This run uses the IHP SG13G2 PDK with a modified .lib file. The gates' delay, capacitance and power values were changed, so the results differ from those of the original IHP SG13G2. The other PDK files (.lef, .gds, wire RC) are unchanged.

===== config.mk =====
export PLATFORM = ihp-sg13g2
export DESIGN_NAME = memory_port_arbiter
export DESIGN_NICKNAME = d
export VERILOG_FILES = /design/src/rtl/memory_port_arbiter.sv
export SDC_FILE = /design/constraint.sdc
export NUM_CORES = 1
export LEC_CHECK = 0
export BUFFER_PORTS_ARGS = -buffer_cell sg13g2_buf_2
export CAP_MARGIN = 20
export CORE_MARGIN = 20
export CORE_UTILIZATION = 30
export DETAILED_ROUTE_END_ITERATION = 10
export GPL_TIMING_DRIVEN = 0
export LIB_FILES = /design/modified/sg13g2_stdcell_typ_1p20V_25C.lib
export PLACE_DENSITY = 0.87
export SLEW_MARGIN = 20
export SYNTH_ARGS = -nofsm -noshare
export SYNTH_HDL_FRONTEND = slang
export SYNTH_SLANG_ARGS = --single-unit
export TNS_END_PERCENT = 30

===== constraint.sdc =====
create_clock -name clock -period 1.81 [get_ports clock]
set_input_delay 0.2715 -clock clock [delete_from_list [all_inputs] [get_ports clock]]
set_output_delay 0.2715 -clock clock [all_outputs]
set_load 0.005 [all_outputs]

===== src/rtl/memory_port_arbiter.sv =====
// Two-master arbiter that shares a single-port SRAM (read latency 1) between
// an instruction side and a data side, with round-robin or fixed-data priority.
module memory_port_arbiter #(
    parameter logic ROUND_ROBIN = 1'b1
) (
    input  logic        clock,
    input  logic        reset,

    input  logic        inst_request,
    input  logic [3:0]  inst_write_strobe,
    input  logic [31:0] inst_address,
    input  logic [31:0] inst_write_data,
    output logic        inst_grant,
    output logic        inst_read_valid,
    output logic [31:0] inst_read_data,

    input  logic        data_request,
    input  logic [3:0]  data_write_strobe,
    input  logic [31:0] data_address,
    input  logic [31:0] data_write_data,
    output logic        data_grant,
    output logic        data_read_valid,
    output logic [31:0] data_read_data,

    output logic        ram_enabled,
    output logic [3:0]  ram_write_strobe,
    output logic [31:0] ram_address,
    output logic [31:0] ram_write_data,
    input  logic [31:0] ram_read_data
);

    localparam logic OWNER_INST = 1'b0;
    localparam logic OWNER_DATA = 1'b1;

    logic        r_last_owner;
    logic        r_read_pending;
    logic        r_read_owner;

    logic        w_inst_grant;
    logic        w_data_grant;
    logic [3:0]  w_sel_strobe;
    logic [31:0] w_sel_address;
    logic [31:0] w_sel_write_data;
    logic        w_inst_valid;
    logic        w_data_valid;

    // Grant decision: a lone requester wins at once; on conflict the loser stalls.
    always_comb begin
        w_inst_grant = 1'b0;
        w_data_grant = 1'b0;
        if (reset) begin
            w_inst_grant = 1'b0;
            w_data_grant = 1'b0;
        end else if (inst_request && data_request) begin
            if (ROUND_ROBIN) begin
                w_data_grant = (r_last_owner == OWNER_INST);
            end else begin
                w_data_grant = 1'b1;
            end
            w_inst_grant = !w_data_grant;
        end else begin
            w_inst_grant = inst_request;
            w_data_grant = data_request;
        end
    end

    // Steer the winning side onto the SRAM port; idle port is driven to zero.
    always_comb begin
        w_sel_strobe     = 4'h0;
        w_sel_address    = 32'h0000_0000;
        w_sel_write_data = 32'h0000_0000;
        case ({w_data_grant, w_inst_grant})
            2'b10: begin
                w_sel_strobe     = data_write_strobe;
                w_sel_address    = data_address;
                w_sel_write_data = data_write_data;
            end
            2'b01: begin
                w_sel_strobe     = inst_write_strobe;
                w_sel_address    = inst_address;
                w_sel_write_data = inst_write_data;
            end
            default: begin
                w_sel_strobe     = 4'h0;
                w_sel_address    = 32'h0000_0000;
                w_sel_write_data = 32'h0000_0000;
            end
        endcase
    end

    // Ownership history and the one-deep read-return tracker.
    always_ff @(posedge clock) begin
        if (reset) begin
            r_last_owner   <= OWNER_INST;
            r_read_pending <= 1'b0;
            r_read_owner   <= OWNER_INST;
        end else if (w_inst_grant || w_data_grant) begin
            r_last_owner   <= w_data_grant ? OWNER_DATA : OWNER_INST;
            r_read_pending <= (w_sel_strobe == 4'h0);
            r_read_owner   <= w_data_grant ? OWNER_DATA : OWNER_INST;
        end else begin
            r_read_pending <= 1'b0;
        end
    end

    // Reset also masks a return already in flight so nothing leaks out mid-reset.
    assign w_inst_valid = r_read_pending && (r_read_owner == OWNER_INST) && !reset;
    assign w_data_valid = r_read_pending && (r_read_owner == OWNER_DATA) && !reset;

    assign inst_grant       = w_inst_grant;
    assign data_grant       = w_data_grant;
    assign ram_enabled      = w_inst_grant | w_data_grant;
    assign ram_write_strobe = w_sel_strobe;
    assign ram_address      = w_sel_address;
    assign ram_write_data   = w_sel_write_data;

    assign inst_read_valid  = w_inst_valid;
    assign inst_read_data   = w_inst_valid ? ram_read_data : 32'h0000_0000;
    assign data_read_valid  = w_data_valid;
    assign data_read_data   = w_data_valid ? ram_read_data : 32'h0000_0000;

endmodule


===== ihp-sg13g2_excerpts/config.mk =====
# Some lines of ihp-sg13g2/config.mk
# The design's config.mk overrides what is set with ?=.
export DONT_USE_CELLS += \
sg13g2_lgcp_1 \
sg13g2_sighold \
sg13g2_slgcp_1 \
sg13g2_dfrbp_2
export IO_PLACER_V ?= Metal2
export IO_PLACER_H ?= Metal3
export CORE_MARGIN ?= 17.5
export PLACE_DENSITY ?= 0.65
export MIN_ROUTING_LAYER    ?= Metal2
export MAX_ROUTING_LAYER    ?= Metal5

===== ihp-sg13g2_excerpts/tech.lef =====
# Some lines of ihp-sg13g2/lef/sg13g2_tech.lef
LAYER Metal1
  TYPE ROUTING ;
  DIRECTION HORIZONTAL ;
  PITCH 0.42 ;
  WIDTH 0.16 ;
END Metal1
LAYER Metal2
  TYPE ROUTING ;
  DIRECTION VERTICAL ;
  PITCH 0.48 ;
  WIDTH 0.20 ;
END Metal2
LAYER Metal3
  TYPE ROUTING ;
  DIRECTION HORIZONTAL ;
  PITCH 0.42 ;
  WIDTH 0.20 ;
END Metal3
LAYER Metal4
  TYPE ROUTING ;
  DIRECTION VERTICAL ;
  PITCH 0.48 ;
  WIDTH 0.20 ;
END Metal4
LAYER Metal5
  TYPE ROUTING ;
  DIRECTION HORIZONTAL ;
  PITCH 0.42 ;
  WIDTH 0.20 ;
END Metal5
# Some lines of ihp-sg13g2/lef/sg13g2_stdcell.lef
SITE CoreSite
  CLASS CORE ;
  SIZE 0.48 BY 3.78 ;
END CoreSite

===== ihp-sg13g2_excerpts/setRC.tcl =====
# Some lines of ihp-sg13g2/setRC.tcl
# Resistance in kohm and capacitance in pF, per um of wire. Final timing uses extracted values instead.
set_layer_rc -layer Metal2 -resistance 2.53519E-03 -capacitance 1.69121E-04
set_layer_rc -layer Metal3 -resistance 1.54329E-03 -capacitance 1.82832E-04
set_layer_rc -layer Metal4 -resistance 6.31424E-04 -capacitance 1.66454E-04
set_layer_rc -layer Metal5 -resistance 6.84051E-04 -capacitance 8.57431E-05
set_wire_rc -signal -resistance 2.07259E-03 -capacitance 1.73072E-04
set_wire_rc -clock -resistance 2.48603E-03 -capacitance 1.44812E-04

===== ihp-sg13g2_excerpts/modified/cells.lib =====
/* Modified .lib (not the original IHP SG13G2 values) */
/* An excerpt, not the whole library; the values are the modified ones that the flow read. It holds,
   for a selection of cell families, the type with the most total area after synthesis of the first
   run. Some cells of the worst setup path after layout of the first run are included. Some of that
   path's arcs have their delay table, with only the index points near the path's slews and loads.
   Further tables are examples, with their first few index points only. Everything else is left out.
   */
/* /design/modified/sg13g2_stdcell_typ_1p20V_25C.lib (modified) */
library (sg13g2_stdcell_typ_1p20V_25C) {
  delay_model : table_lookup;
  capacitive_load_unit (1,pf);
  leakage_power_unit : "1pW";
  time_unit : "1ns";
  voltage_unit : "1V";
  input_threshold_pct_fall : 50;
  input_threshold_pct_rise : 50;
  nom_voltage : 1.2;
  output_threshold_pct_fall : 50;
  output_threshold_pct_rise : 50;
  slew_lower_threshold_pct_fall : 20;
  slew_lower_threshold_pct_rise : 20;
  slew_upper_threshold_pct_fall : 80;
  slew_upper_threshold_pct_rise : 80;
  power_lut_template (POWER_7x7ds1) {
    variable_1 : input_transition_time;
    variable_2 : total_output_net_capacitance;
  }
  lu_table_template (TIMING_DELAY_7x7ds1) {
    variable_1 : input_net_transition;
    variable_2 : total_output_net_capacitance;
  }
  cell (sg13g2_a22oi_1) {
    area : 10.8486;
    cell_leakage_power : 209.686;
    pin (Y) {
      direction : "output";
      function : "!((A1*A2)+(B1*B2))";
      max_capacitance : 0.3;
      timing () {
        related_pin : "A1";
        timing_sense : negative_unate;
        timing_type : combinational;
        cell_rise (TIMING_DELAY_7x7ds1) {
          index_1 ("0.0186, 0.0966");
          index_2 ("0.001, 0.0234, 0.039");
          values ( \
            "0.0513715, 0.176272, 0.261954", \
            "0.0779266, 0.207913, 0.293949" \
          );
        }
      }
    }
    pin (A1) {
      direction : "input";
      capacitance : 0.0026691;
      rise_capacitance : 0.00264929;
      fall_capacitance : 0.00268892;
    }
    pin (A2) {
      direction : "input";
      capacitance : 0.00266229;
      rise_capacitance : 0.00270647;
      fall_capacitance : 0.00261812;
    }
    pin (B1) {
      direction : "input";
      capacitance : 0.00261257;
      rise_capacitance : 0.00273054;
      fall_capacitance : 0.0024946;
    }
    pin (B2) {
      direction : "input";
      capacitance : 0.00259324;
      rise_capacitance : 0.00264776;
      fall_capacitance : 0.00253872;
    }
  }
  cell (sg13g2_and2_1) {
    area : 9.072;
    cell_leakage_power : 291.733;
    pin (X) {
      direction : "output";
      function : "(A*B)";
      max_capacitance : 0.3;
      timing () {
        related_pin : "B";
        timing_sense : positive_unate;
        timing_type : combinational;
        cell_rise (TIMING_DELAY_7x7ds1) {
          index_1 ("0.0186, 0.0966");
          index_2 ("0.001, 0.0234");
          values ( \
            "0.0595261, 0.117354", \
            "0.0854969, 0.143988" \
          );
        }
      }
      internal_power () {
        related_pin : "B";
        rise_power (POWER_7x7ds1) {
          index_1 ("0.0186, 0.0966");
          index_2 ("0.001, 0.0234, 0.039");
          values ( \
            "0.01184, 0.0124498, 0.0124533", \
            "0.0114664, 0.0120123, 0.0121583" \
          );
        }
      }
    }
    pin (A) {
      direction : "input";
      capacitance : 0.00216118;
      rise_capacitance : 0.00216271;
      fall_capacitance : 0.00215963;
    }
    pin (B) {
      direction : "input";
      capacitance : 0.0021557;
      rise_capacitance : 0.00220107;
      fall_capacitance : 0.00211033;
    }
  }
  cell (sg13g2_buf_2) {
    area : 9.072;
    pin (X) {
      direction : "output";
      function : "A";
      max_capacitance : 0.6;
      timing () {
        related_pin : "A";
        timing_sense : positive_unate;
        timing_type : combinational;
        cell_fall (TIMING_DELAY_7x7ds1) {
          index_1 ("0.0186, 0.0966");
          index_2 ("0.001, 0.0468, 0.078");
          values ( \
            "0.0756991, 0.151984, 0.195555", \
            "0.120688, 0.198585, 0.242261" \
          );
        }
      }
    }
    pin (A) {
      direction : "input";
      capacitance : 0.0021216;
      rise_capacitance : 0.00215703;
      fall_capacitance : 0.00208617;
    }
  }
  cell (sg13g2_buf_8) {
    area : 23.5872;
    cell_leakage_power : 1136.01;
    pin (X) {
      direction : "output";
      function : "A";
      max_capacitance : 2.4;
    }
    pin (A) {
      direction : "input";
      capacitance : 0.00693828;
      rise_capacitance : 0.00705417;
      fall_capacitance : 0.0068224;
    }
  }
  cell (sg13g2_dfrbpq_1) {
    area : 48.9888;
    cell_leakage_power : 816.826;
    pin (Q) {
      direction : "output";
      function : "IQ";
      max_capacitance : 0.3;
      timing () {
        related_pin : "CLK";
        timing_sense : non_unate;
        timing_type : rising_edge;
        cell_rise (TIMING_DELAY_7x7ds1) {
          index_1 ("0.0186, 0.0966, 0.174");
          index_2 ("0.001, 0.0234");
          values ( \
            "0.123486, 0.175029", \
            "0.153168, 0.205165", \
            "0.173446, 0.225348" \
          );
        }
      }
    }
    pin (CLK) {
      direction : "input";
      capacitance : 0.00285277;
      rise_capacitance : 0.00305843;
      fall_capacitance : 0.00261283;
    }
    pin (D) {
      direction : "input";
      capacitance : 0.00146221;
      rise_capacitance : 0.00145182;
      fall_capacitance : 0.00147261;
    }
    pin (RESET_B) {
      direction : "input";
      capacitance : 0.00523926;
      rise_capacitance : 0.00524949;
      fall_capacitance : 0.00523073;
    }
    ff (IQ,IQN) {
      clear : "RESET_B'";
      clocked_on : "CLK";
      next_state : "D";
    }
  }
  cell (sg13g2_inv_1) {
    area : 5.4432;
    cell_leakage_power : 110.886;
    pin (Y) {
      direction : "output";
      function : "!(A)";
      max_capacitance : 0.3;
      timing () {
        related_pin : "A";
        timing_sense : negative_unate;
        timing_type : combinational;
        cell_rise (TIMING_DELAY_7x7ds1) {
          index_1 ("0.0186, 0.0966, 0.174");
          index_2 ("0.001, 0.0234");
          values ( \
            "0.0150122, 0.0619747", \
            "0.0290784, 0.0929867", \
            "0.0361053, 0.117552" \
          );
        }
      }
    }
    pin (A) {
      direction : "input";
      capacitance : 0.00272408;
      rise_capacitance : 0.00277324;
      fall_capacitance : 0.00267492;
    }
  }
  cell (sg13g2_nand2_2) {
    area : 10.8864;
    cell_leakage_power : 236.075;
    pin (Y) {
      direction : "output";
      function : "!(A*B)";
      max_capacitance : 0.6;
      internal_power () {
        related_pin : "B";
        rise_power (POWER_7x7ds1) {
          index_1 ("0.0186, 0.0966, 0.174");
          index_2 ("0.001, 0.0468, 0.078");
          values ( \
            "0.0030317, 0.00329376, 0.00324881", \
            "0.00281047, 0.00307798, 0.00311086", \
            "0.00302139, 0.00301859, 0.00306176" \
          );
        }
      }
    }
    pin (A) {
      direction : "input";
      capacitance : 0.0041378;
      rise_capacitance : 0.00420632;
      fall_capacitance : 0.00406928;
    }
    pin (B) {
      direction : "input";
      capacitance : 0.00422772;
      rise_capacitance : 0.00440471;
      fall_capacitance : 0.00405072;
    }
  }
  cell (sg13g2_nand2b_2) {
    area : 14.5152;
    pin (Y) {
      direction : "output";
      function : "!(!A_N*B)";
      max_capacitance : 0.6;
      timing () {
        related_pin : "B";
        timing_sense : negative_unate;
        timing_type : combinational;
        cell_fall (TIMING_DELAY_7x7ds1) {
          index_1 ("0.0186, 0.0966");
          index_2 ("0.001, 0.0468");
          values ( \
            "0.0219972, 0.103277", \
            "0.0388387, 0.136301" \
          );
        }
      }
    }
    pin (A_N) {
      direction : "input";
      capacitance : 0.00162776;
      rise_capacitance : 0.00165175;
      fall_capacitance : 0.00160379;
    }
    pin (B) {
      direction : "input";
      capacitance : 0.00415559;
      rise_capacitance : 0.0042242;
      fall_capacitance : 0.00408698;
    }
  }
  cell (sg13g2_nor2_1) {
    area : 7.2576;
    cell_leakage_power : 215.601;
    pin (Y) {
      direction : "output";
      function : "!(A+B)";
      max_capacitance : 0.3;
      timing () {
        related_pin : "A";
        timing_sense : negative_unate;
        timing_type : combinational;
        cell_rise (TIMING_DELAY_7x7ds1) {
          index_1 ("0.0186, 0.0966, 0.174");
          index_2 ("0.001, 0.0234, 0.039");
          values ( \
            "0.0478206, 0.197125, 0.299473", \
            "0.0747961, 0.232606, 0.335298", \
            "0.0894535, 0.263563, 0.367566" \
          );
        }
      }
    }
    pin (A) {
      direction : "input";
      capacitance : 0.00218929;
      rise_capacitance : 0.00216877;
      fall_capacitance : 0.00220981;
    }
    pin (B) {
      direction : "input";
      capacitance : 0.00210172;
      rise_capacitance : 0.00215479;
      fall_capacitance : 0.00204864;
    }
  }
  cell (sg13g2_o21ai_1) {
    area : 9.072;
    cell_leakage_power : 288.739;
    pin (Y) {
      direction : "output";
      function : "!((A1+A2)*B1)";
      max_capacitance : 0.3;
      timing () {
        related_pin : "A2";
        timing_sense : negative_unate;
        timing_type : combinational;
        cell_rise (TIMING_DELAY_7x7ds1) {
          index_1 ("0.0186, 0.0966");
          index_2 ("0.001, 0.0234");
          values ( \
            "0.0731047, 0.270455", \
            "0.109872, 0.31499" \
          );
        }
      }
      internal_power () {
        related_pin : "B1";
        rise_power (POWER_7x7ds1) {
          index_1 ("0.0186, 0.0966, 0.174");
          index_2 ("0.001, 0.0234, 0.039");
          values ( \
            "0.00148448, 0.00193465, 0.00192797", \
            "0.00135005, 0.00172776, 0.00176192", \
            "0.00148002, 0.00160096, 0.00172048" \
          );
        }
      }
    }
    pin (A1) {
      direction : "input";
      capacitance : 0.0032704;
      rise_capacitance : 0.00336025;
      fall_capacitance : 0.00318055;
    }
    pin (A2) {
      direction : "input";
      capacitance : 0.00324038;
      rise_capacitance : 0.00342171;
      fall_capacitance : 0.00305905;
    }
    pin (B1) {
      direction : "input";
      capacitance : 0.00311334;
      rise_capacitance : 0.00320063;
      fall_capacitance : 0.00302605;
    }
  }
  cell (sg13g2_tiehi) {
    area : 7.2576;
    cell_leakage_power : 74.9053;
    pin (L_HI) {
      direction : "output";
      function : "1";
    }
  }
}

The following results are with the modified .lib, not the original.
# The excerpt's cells in the synthesized netlist of the first run
[synth_cell_usage]
columns = ["cell", "count", "area_um2"]
rows = [
  ["and2_1", 69, 626.0],
  ["o21ai_1", 64, 580.6],
  ["nand2_2", 50, 544.3],
  ["inv_1", 69, 375.6],
  ["buf_8", 12, 283.0],
  ["dfrbpq_1", 2, 98.0],
  ["buf_2", 6, 54.4],
  ["a22oi_1", 3, 32.5],
  ["nor2_1", 4, 29.0],
  ["nand2b_2", 1, 14.5],
  ["tiehi", 1, 7.3],
  ["other types (9)", 34, 479.0],
  ["all cells", 315, 3124.3],
]

# Worst setup path after layout of the first run, arc by arc
# Extracted parasitics: loads include the wires, and delays are computed at the effective capacitance, not at the whole load.
[layout_path_start]
kind = "register -> output"
launch_clock_arrival_ns = 0.1956
[layout_arcs]
columns = ["cell", "pins", "edges", "wire_delay_in_ns", "input_transition_ns", "load_cap_pF", "arc_delay_ns"]
rows = [
  ["dfrbpq_1", "CLK to Q", "rise to rise", 0.0000, 0.0324, 0.0204, 0.1734],
  ["nand2b_1", "A_N to Y", "rise to rise", 0.0002, 0.0713, 0.0153, 0.0934],
  ["and2_1", "B to X", "rise to rise", 0.0001, 0.0639, 0.0120, 0.1032],
  ["nand2b_2", "B to Y", "rise to fall", 0.0001, 0.0510, 0.0148, 0.0554],
  ["buf_8", "A to X", "fall to fall", 0.0003, 0.0476, 0.0253, 0.1059],
  ["buf_2", "A to X", "fall to fall", 0.0000, 0.0316, 0.0479, 0.1608],
  ["buf_8", "A to X", "fall to fall", 0.0010, 0.1021, 0.0139, 0.1321],
  ["buf_2", "A to X", "fall to fall", 0.0001, 0.0294, 0.0389, 0.1444],
  ["o21ai_1", "A2 to Y", "fall to rise", 0.0003, 0.0890, 0.0104, 0.1915],
  ["buf_2", "A to X", "rise to rise", 0.0002, 0.1730, 0.0089, 0.1611],
]
[layout_capture]
t_arrival_ns = 1.5193
required_time_ns = 1.5385
slack_ns = 0.0192

The following results are with the modified .lib, not the original.
==> impl.org, run 1 <==
** Timing
- For the final database, setup skew stands at 0.00390 ns.
- Max-slew headroom at the worst pin :: 89.5%
- The number of max-fanout violations in the final report is 0.
- For the pin with the worst max-slew slack, the measured transition is 0.263 ns.
- In the finished design, the share of the clock period the worst path needs comes to 98.9%.
- Setup violations remaining at the end of the flow were counted as 0.
- Subtracting the final worst setup slack from the clock period gives around 1.8 ns.
- Final hold vios :: 0
- Number of pins with negative max-slew slack in the final report :: 0
- Maximum operating frequency :: 0.558 GHz
- Setup repair after global routing could not meet its margin everywhere.

** Drt
- Via Count :: 3068
- After detailed routing, the average wire length per cell comes to between 20 and 30 µm.
- The first detailed-routing pass ran for 4 iterations.
- Initial detailed-routing violation count :: approximately 170
- Antenna Violating Nets Remaining :: 0
- Dividing the detail-routed via count by the number of cells gives 4.74.
- Post-route DRC :: 0
- Drt total wl :: 17300 µm

** Synth
- The synthesized netlist occupies a cell area of ~3100 µm².
- The cell count after synthesis came out at 315.
- A synthesized cell averages approximately 9.9 µm².
- Synth unique cells :: 20
- Flop and latch count out of synthesis :: 2
- Total of warnings raised by yosys :: 1
- Share of synthesized area occupied by flip-flops and latches :: 3.14%

** Clock network
- Total CTS buffers :: 3
- The number of setup buffers added after CTS is 0.
- Max Root-Sink Buffers :: 2
- Clock latency of the later-clocked register in the worst-skew pair :: ~0.2 ns
- CTS H-tree lvls :: 1
- Clock transition at the register clock pins on the worst setup and hold paths after CTS :: 0.03 ns
- Clock tree from TritonCTS :: built
- Sink count of the clock tree :: 2
- Root buffer cell :: sg13g2_buf_4

** Critical path
- CP arrival :: about 1.5 ns
- Most Frequent Cell on Critical Path :: sg13g2_buf_2
- Worst-case reg-to-reg path depth :: 4
- In this run the critical register-to-register path is launched from r_read_owner.
- The signal on the critical path passes through nand2b_1, and2_1, nand2b_2, buf_8, buf_2, buf_8, buf_2, o21ai_1, buf_2.
- Critical Path Slowest Stage Cell :: sg13g2_o21ai_1
- The setup path with the least slack is of type flop to output port.
- The worst register-to-register path ends at r_read_pending.
- Required time at the worst-slack endpoint :: 1.54 ns
- For this run, the slowest stage of the critical path takes 0.19 ns.
- The setup check on the worst reg-to-reg path leaves a slack of 1.09 ns.
- STA classifies the critical path endpoint as an output port.
- STA classifies the critical path startpoint as a flop.
- Critical Path Fanout Max :: 8

** Cells and area
- Number of nets in the layout :: slightly above 800
- For this run, the share of the core covered by cells in the final layout is between 60% and 70%.
- Summing all non-filler instances in the final layout gives an area of between 6000 and 7000 µm².
- Number of antenna diodes :: 0
- Signed area change from the synthesized netlist to the final layout :: 96.6%
- Of the cells placed in the final design, the portion with a size suffix greater than 1 is roughly 60%.

** GRT
- Total Routing Usage GR :: 10.9%
- The number of antenna violations at the first check in global routing was 0.
- The number of global-route vias before repair is a little under 3000.
- The first global-routing pass estimated 23300 µm of wire.
- Largest net degree at the start of global routing :: 9
- Gr ovfl total :: 0

** Die
- Height of the die :: approximately 140 µm
- Effective utilization at floorplan :: a little under a third
- The die covers around 20000 µm².
- The die is 142 µm wide.
- I/O Pins :: roughly 310
- Tap Count :: 0
- The total area inside the core boundary comes to about 10000 µm².
- Row generation in the floorplan step produced 26 rows.

** Worst hold path
- The path with the worst hold slack has its endpoint at r_read_pending.
- Counting instances, the worst hold path has a depth of 3.
- The path class of the tightest hold or removal check is primary input to flop.
- The startpoint identified for the worst hold timing path is reset.

** Run status
- Outcome :: finished, final reports clean

** Place
- Sum of net half-perimeters after detailed placement :: 16000 µm
- Instance area after placement :: about 6000 µm²
- The congestion estimate from routability-driven global placement came to roughly 0.66.
- Buffers placed on the I/O ports in this run total 307.

** Power and ir drop
- Worst-case vdd ir drop :: 1.90 mV
- Static power due to leakage :: ~0.43 µW
- Pwr dens :: between 80 and 90 nW/µm²

** Job
- Max-cap violations in this run came to 0.
cell type report:
cell class              count  area, µm²
fillers                   581       3860
clock buffers               3       43.5
plain buffers              23        564
multi-input cells         220       2080
flip-flops and latches      2       98.0
tie cells                   2       14.5
inverters                  69        376
repair buffers            328       2970
cells by family (layout without fill, tap and decap cells):
family          Yosys count  in the layout  share of synthesized area (%)
compound gates           70             70                           20.5
buf+inv                  92            423                           30.1
flops                     2              2                           3.14
other cells               1              2                          0.232
simple gates            150            150                           46.1
per-stage QoR:
step | hold WS (ns) | worst slack, ns | cells | total power, µW | setup TNS [ns]
after global routing | 0.262 | -0.0268 | 647 | 552 | -0.0479
final | 0.257 | 0.0192 | 647 | 516 | 0
after detailed placement | 0.292 | -0.357 | 644 | 439 | -8.32
after global placement | 0.293 | 0.396 | 623 | 417 | 0
after CTS | 0.258 | 0.00453 | 647 | 516 | 0
after floorplan | 0.269 | 0.708 | 316 | 211 | 0
synthesized netlist by cell type:
| master | instances | area share [%] |
|---|---|---|
| sg13g2_a21oi_1 | 3 | 0.87 |
| sg13g2_a22oi_1 | 3 | 1.0 |
| sg13g2_and2_1 | 69 | 20 |
| sg13g2_buf_16 | 5 | 7.3 |
| sg13g2_buf_2 | 6 | 1.7 |
| sg13g2_buf_8 | 12 | 9.1 |
| sg13g2_dfrbpq_1 | 2 | 3.1 |
| sg13g2_inv_1 | 69 | 12 |
| sg13g2_nand2_1 | 15 | 3.5 |
| sg13g2_nand2_2 | 50 | 17 |
| sg13g2_nand2b_1 | 2 | 0.58 |
| sg13g2_nand2b_2 | 1 | 0.46 |
| sg13g2_nand3_1 | 4 | 1.2 |
| sg13g2_nor2_1 | 4 | 0.93 |
| sg13g2_nor2b_2 | 2 | 0.81 |
| sg13g2_nor3_1 | 1 | 0.29 |
| sg13g2_nor3_2 | 1 | 0.52 |
| sg13g2_nor4_1 | 1 | 0.35 |
| sg13g2_o21ai_1 | 64 | 19 |
| sg13g2_tiehi | 1 | 0.23 |
worst max-delay path, delay by kind of cell (launching register included):
family	cells	cell delay [ns]
flops	1	0.17
compound gates	1	0.19
buf+inv	5	0.70
simple gates	3	0.25
repair_timing:
item                                    CTS  global route
hold buffers                              0             0
endpoints found under the setup margin   37            22
pin swaps                                 2             1
gates resized for setup                   9             2
cell usage in the layout (no fill, tap or decap), drive strengths merged:
cell,count
nand2b,3
tiehi,2
nand2,65
o21ai,64
nor2,4
a21oi,3
nand3,4
nor3,2
nor2b,2
dfrbpq,2
inv,69
and2,69
nor4,1
a22oi,3
buf,354
report_power, final:
group	internal [µW]	switching, µW
registers	59.9	1.36
clock network	52.1	20.2
logic	215	168
sequential cells by signal, summed over array words and instances, names as in the netlist:
register and count:
r_read_pending 1, r_read_owner 1
metal layers:
layer | wire [µm] | vias to the layer above | track usage [%]
Metal1 | - | 1603 | -
Metal2 | 8140 | 1353 | 26.1
Metal3 | 8590 | 108 | 18.4
Metal4 | 572 | 4 | 0.0235
Metal5 | 13 | - | 0
worst max path at each step:
stage                            start         endpoint  cells after the start
after floorplan                  reset   ram_address[0]                      6
final                     r_read_owner  ram_address[16]                      9
after global placement    data_request  ram_address[16]                      8
after CTS                        reset  ram_address[27]                      9
after global routing      r_read_owner  ram_address[16]                      9
after detailed placement         reset  ram_address[16]                     10
Power figures use the tool's default switching activity.
==> inputs of run 2 (changes only) <==
--- a/config.mk
+++ b/config.mk
@@ -12,6 +12,7 @@
 export DETAILED_ROUTE_END_ITERATION = 10
 export GPL_TIMING_DRIVEN = 0
 export LIB_FILES = /design/modified/sg13g2_stdcell_typ_1p20V_25C.lib
+export MAX_ROUTING_LAYER = Metal4
 export PLACE_DENSITY = 0.87
 export SLEW_MARGIN = 20
 export SYNTH_ARGS = -nofsm -noshare
The following results are with the modified .lib, not the original.
==> run 2 against run 1 <==
Against the previous run:
- clock skew about the same
- highest routed layer is now Metal4
- final area unchanged
- critical endpoint unchanged
- total power decreased by 0.28%
- maximum frequency increased by 1.3%
==> impl.org, run 2 (synthesis results as in run 1) <==
** Job
- Max-cap check violation count :: 0

** Power and ir drop
- Pwr dens :: 83.8 nW/µm²
- Sequential power share :: 11.9%
- The analysis attributes to net switching a power of 188 µW.
- Power, Total :: 515 µW
- Worst-case vdd ir drop :: 1.90 mV
- The internal power of the cells totals 327 µW.
- Clock power share :: between 10% and 20%
- Part of the power in combinational logic :: between 70 and 80%
- In this run switching power makes up a little over a third of total power.
- Static power due to leakage :: 0.434 µW

** Timing
- Setup repair after global routing could not meet its margin everywhere.
- Final period util :: between 90% and 100%
- Final setup violation count :: 0
- Final hold vios :: 0
- Worst-Margin Slew :: 0.263 ns
- Final critical-path required period :: ~1.8 ns
- After routing, the total negative slack on setup checks comes to 0 ns.
- Number of max-fanout violations in the final report :: 0
- Number of pins with negative max-slew slack in the final report :: 0
- Maximum operating frequency :: between 0.5 and 0.6 GHz
- Clock Skew :: around 0.0035 ns
- Max-slew headroom at the worst pin :: 89.5%

** GRT
- Global routing consumed, on the Metal4 layer, 0.0235% of the routing resources.
- Entering global routing, the biggest net connects 9 pins.
- Global routing used 26.0% of the available Metal2 tracks.
- Vias in the first global route :: slightly below 3000
- Metal3 global-route usage :: 18.4%
- Gr ovfl total :: 0
- The number of antenna violations at the first check in global routing is 0.
- Metal2 is the most crowded layer.
- Total Routing Usage GR :: 15.2%
- The first global-routing pass estimated 23300 µm of wire.

** Drt
- Average detailed-routed wire length per instance :: 26.7 µm
- Via Count :: roughly 3000
- For this run, the detailed router's first-pass iteration total came to 4.
- Antenna Violating Nets Remaining :: 0
- The first routing iteration left 166 violations.
- Post-route DRC :: 0
- Drt total wl :: between 15000 and 20000 µm
- After detailed routing, the number of vias per cell comes to 4.71.

** Clock network
- Clock transition at the register clock pins on the worst setup and hold paths after CTS :: about 0.03 ns
- The clock net in this run drives a total of 2 sinks.
- Clock latency of the later-clocked register in the worst-skew pair :: 0.19 ns
- TritonCTS built the clock tree.
- The clock passes through at most 2 buffers.
- Root buffer cell :: sg13g2_buf_4
- Total CTS buffers :: 3
- CTS built an H-tree with a depth of 1.

** Die
- Tap Count :: 0
- Die Outline Area :: about 20000 µm²
- The floorplan step defined a core boundary enclosing 10000 µm².
- The floorplan has 26 rows.
- Effective utilization at floorplan :: 31.2%
- The die is 142 µm tall.
- Die span in x :: 142 µm
- 309 I/O pins were placed.

** Cells and area
- Fill cells in the final layout number 581.
- Signed area change from the synthesized netlist to the final layout :: 96.6%
- After the last flow step, the layout net total stands at 821.
- Number of antenna diodes :: 0
- Layout cell share with drive strength beyond 1 :: around three fifths
- Regs by FF count :: r_read_owner x1, r_read_pending x1
- Top library cells by usage in the layout, fill and taps aside :: sg13g2_buf_2, sg13g2_inv_1, sg13g2_and2_1, sg13g2_o21ai_1, sg13g2_nand2_2
- Once layout is complete, the utilization of the core stands at between 60% and 70%.
- Leading cell type in the layout, fill and taps excluded :: sg13g2_buf_2

** Critical path
- CP arrival :: 1.50 ns
- CP Capture Type :: output port
- In this run the register-to-register setup slack is 1.09 ns.
- Critical Path Fanout Max :: 8
- Worst setup path class :: flop to output port
- Data on the critical path is required at its endpoint by 1.54 ns.
- Worst setup SP type :: flop

** Worst hold path
- The path class of the tightest hold or removal check is primary input to flop.

** Place
- Quantity of I/O buffers inserted on ports :: just over 300
- Sum of net half-perimeters after detailed placement :: 16000 µm
- Routability congestion estimate :: 0.842

** Run status
- The run finished with clean final reports.
run 2: cell counts in the layout (fill, tap and decap cells not counted):
Identical to the previous run, type by type.
run 2: path summary, 6_finish.rpt:
path,startpoint,to,cells after the start
setup / recovery,r_read_owner,ram_address[16],9
hold / removal,reset,r_read_pending,3
setup reg to reg,r_read_owner,r_read_pending,4
hold reg to reg,r_read_owner,r_read_owner,2
run 2: power by group through the flow:
stage,registers [µW],clock network (µW),logic (µW)
after floorplan,61.3,0,150
after global placement,61.6,0,356
after detailed placement,61.6,0,377
after CTS,61.1,73.6,381
after global routing,61.2,77.7,413
final,61.2,72.0,382
run 2: area by class of cell:
class | count | area [µm²] | area share, %
Inverter | 69 | 376 | 6.11
Tie cell | 2 | 14.5 | 0.236
Sequential cell | 2 | 98.0 | 1.59
Multi-Input combinational cell | 220 | 2080 | 33.8
Buffer | 23 | 564 | 9.18
Timing Repair Buffer | 328 | 2970 | 48.3
Clock buffer | 3 | 43.5 | 0.709
run 2: per-layer routing:
| metal | routed length [µm] | up-vias | share of wire [%] |
|---|---|---|---|
| Metal5 | 0 | - | 0 |
| Metal4 | 629 | 0 | 3.6 |
| Metal3 | 8590 | 98 | 50 |
| Metal2 | 8070 | 1345 | 47 |
| Metal1 | - | 1604 | - |
run 2: timing repair:
item                       CTS  global route
hold buffers                 0             0
setup buffers                0             0
gates resized for setup      9             2
pin swaps                    2             1
setup endpoints to repair   37            22
run 2: metrics by stage:
stage	instance area, µm²	std cells	worst slack [ns]	hold WS [ns]
global route	6140	647	-0.0278	0.262
CTS	6140	647	0.00453	0.258
global placement	5920	623	0.396	0.293
floorplan	3130	316	0.708	0.269
finish	6140	647	0.0419	0.256
detailed placement	6070	644	-0.357	0.292
run 2: worst max-delay path, stage by stage, from the launching register on:
cell	delay [ns]
sg13g2_dfrbpq_1	0.17
sg13g2_nand2b_1	0.09
sg13g2_and2_1	0.10
sg13g2_nand2b_2	0.06
sg13g2_buf_8	0.11
sg13g2_buf_2	0.16
sg13g2_buf_8	0.13
sg13g2_buf_2	0.14
sg13g2_o21ai_1	0.18
sg13g2_buf_2	0.16
==> inputs of run 3 (changes only) <==
--- a/config.mk
+++ b/config.mk
@@ -13,7 +13,7 @@
 export GPL_TIMING_DRIVEN = 0
 export LIB_FILES = /design/modified/sg13g2_stdcell_typ_1p20V_25C.lib
 export MAX_ROUTING_LAYER = Metal4
-export PLACE_DENSITY = 0.87
+export PLACE_DENSITY = 0.77
 export SLEW_MARGIN = 20
 export SYNTH_ARGS = -nofsm -noshare
 export SYNTH_HDL_FRONTEND = slang
The following results are with the modified .lib, not the original.
==> run 3 against run 2 <==
Against the previous run:
- die area unchanged
- critical path depth unchanged
- final area increased by 0.15%
- sequential share of layout area about the same
- sequential cell count unchanged
- critical endpoint is now ram_write_data[20]
==> impl.org, run 3 (synthesis results as in run 1) <==
** Run status
- The flow ran to the end, and the final reports show no timing, DRC or antenna violations.

** Critical path
- Worst setup path class :: flop to output port
- Of all nets on the critical path, the largest fanout is 8.
- At the worst endpoint, the arrival time is 1.46 ns.
- The worst setup path is captured at an output port.
- The worst setup path is launched from a flop.
- Required time at the worst-slack endpoint :: about 1.5 ns

** Timing
- Max-slew headroom at the worst pin :: 91.4%
- The routed design could run at a clock period as short as between 1.5 and 2 ns.
- Number of max-fanout violations in the final report :: 0
- The count of pins over their slew limit came to 0.
- Dividing the final minimum period by the clock period gives around 95%.
- Final setup violation count :: 0
- The tightest hold path in the finished design has a slack of 0.209 ns.
- At the pin with the least slew margin, the transition time is 0.215 ns.
- Final hold vios :: 0
- The clock arrives with 0.000113 ns of skew.
- Maximum operating frequency :: just under 0.6 GHz

** Drt
- Initial detailed-routing violation count :: 147
- Detailed routing inserted a total of between 3000 and 4000 vias.
- Average detailed-routed wire length per instance :: 26.3 µm
- Dividing the detail-routed via count by the number of cells gives roughly 4.6.
- Antenna Violating Nets Remaining :: 0
- Detailed Routing Iterations Pass 1 :: 5
- Post-route DRC :: 0
- The final layout contains routed wiring with a total length of 17000 µm.

** GRT
- Entering global routing, the biggest net connects 9 pins.
- The number of global-route vias before repair is a little under 3000.
- After global routing the overflow that remains totals 0.
- The number of antenna violations at the first check in global routing came to 0.
- Total Routing Usage GR :: 14.8%
- First-pass GRT wire length :: roughly 23000 µm

** Die
- During I/O placement, the number of pins put on the boundary was 309.
- Number of rows in the core area :: 26
- For this configuration, the core starts out at a cell density of 31.2%.
- Tap Count :: 0
- Measured along the y axis, the die boundary spans 142 µm.
- Floorplan core area :: between 10000 and 15000 µm²
- The die covers between 20000 and 25000 µm².
- Die span in x :: 142 µm

** Power and ir drop
- For this design the ratio of total power to cell area is 83.2 nW/µm².
- Worst-case vdd ir drop :: 0.846 mV
- Static power due to leakage :: between 0.4 and 0.5 µW
- Total power for the finished layout comes to roughly 510 µW.

** Cells and area
- Fin util :: between 60 and 70%
- Multi-input combinational cell area :: a little over 2000 µm²
- The filler cells instantiated in the layout total 578.
- Number of antenna diodes :: 0
- Count of non-filler cells in the finished layout :: 647
- In the layout the commonest cells are sg13g2_buf_2, sg13g2_inv_1, sg13g2_and2_1, sg13g2_o21ai_1, sg13g2_nand2_2.
- Leading cell type in the layout, fill and taps excluded :: sg13g2_buf_2
- Sequential cell area :: 98.0 µm²
- Layout cell share with drive strength beyond 1 :: 61.5%
- Signed area change from the synthesized netlist to the final layout :: 96.9%
- Regs by FF count :: r_read_owner x1, r_read_pending x1
- The finished cells cover around 6000 µm².
- At the end of the flow, the number of nets in the layout was 821.

** Clock network
- The cell sitting at the root of the clock tree is a sg13g2_buf_4.
- Clock transition at the register clock pins on the worst setup and hold paths after CTS :: around 0.030 ns
- Clock tree synthesis found a total of 2 sinks.
- Max Root-Sink Buffers :: 2
- Clock tree from TritonCTS :: built
- Clock tree synthesis inserted a total of 3 buffers.
- Clock latency of the later-clocked register in the worst-skew pair :: 0.19 ns
- CTS H-tree lvls :: 1

** Place
- The HPWL after detailed placement is 15800 µm.
- Buffers placed on the I/O ports in this run total a little over 300.
- Instance area after placement :: 6070 µm²
- Post-Place Cells :: approximately 640
- The congestion estimate from routability-driven global placement came to slightly above 0.8.

** Job
- Max-cap violations in this run came to 0.

** Worst hold path
- Path class of the lowest-slack min-delay path :: primary input to flop
==> run 3: cell count changes in the layout (fill, tap and decap cells not counted) <==
cell	change
sg13g2_buf_1	-2
sg13g2_buf_2	+1
sg13g2_buf_4	+1
==> run 3: path summary, 6_finish.rpt <==
kind | from | slack [ns] | cells after the start | to
hold reg to reg | r_read_owner | 0.31 | 2 | r_read_owner
setup reg to reg | r_read_owner | 1.09 | 4 | r_read_pending
hold / removal | reset | 0.21 | 2 | r_read_owner
setup / recovery | r_read_owner | 0.08 | 9 | ram_write_data[20]
==> run 3: area by class of cell <==
cell class	instances	share of cell area (%)
plain buffers	23	9.17
clock buffers	3	0.708
inverters	69	6.10
multi-input cells	220	33.8
flip-flops and latches	2	1.59
tie cells	2	0.236
repair buffers	328	48.4
==> run 3: what timing repair did <==
item                       4_1_cts  5_1_grt
setup buffers                    0        0
hold buffers                     0        0
gates resized for setup         11        3
setup endpoints to repair       59       40
==> run 3: per-layer routing <==
layer | track usage [%] | vias up | part of all wire, % | wire (µm)
Metal3 | 19.2 | 78 | 53 | 9000
Metal5 | - | - | 0 | 0
Metal1 | - | 1603 | - | -
Metal4 | 0.0470 | 0 | 2.6 | 435
Metal2 | 23.6 | 1320 | 45 | 7570
==> run 3: power by group <==
group / internal [µW] / switching (µW)
clock network: 52.1 / 16.9
logic: 216 / 165
registers: 59.9 / 1.41
total: 327 / 184
==> run 3: worst max-delay path: stages (launching register included) <==
cell and delay (ns):
sg13g2_dfrbpq_1 0.18, sg13g2_nand2b_1 0.09, sg13g2_and2_1 0.11, sg13g2_nand2b_2 0.05, sg13g2_buf_8 0.10, sg13g2_buf_4 0.13, sg13g2_buf_8 0.12, sg13g2_buf_1 0.18
sg13g2_o21ai_1 0.16, sg13g2_buf_2 0.14
==> run 3: through the flow <==
step	TNS, ns	setup WS (ns)
2_1_floorplan	0	0.708
3_3_place_gp	0	0.432
3_5_place_dp	-17.59	-0.412
4_1_cts	0	0.00249
5_1_grt	-0.00105	-0.00105
6_report	0	0.0823
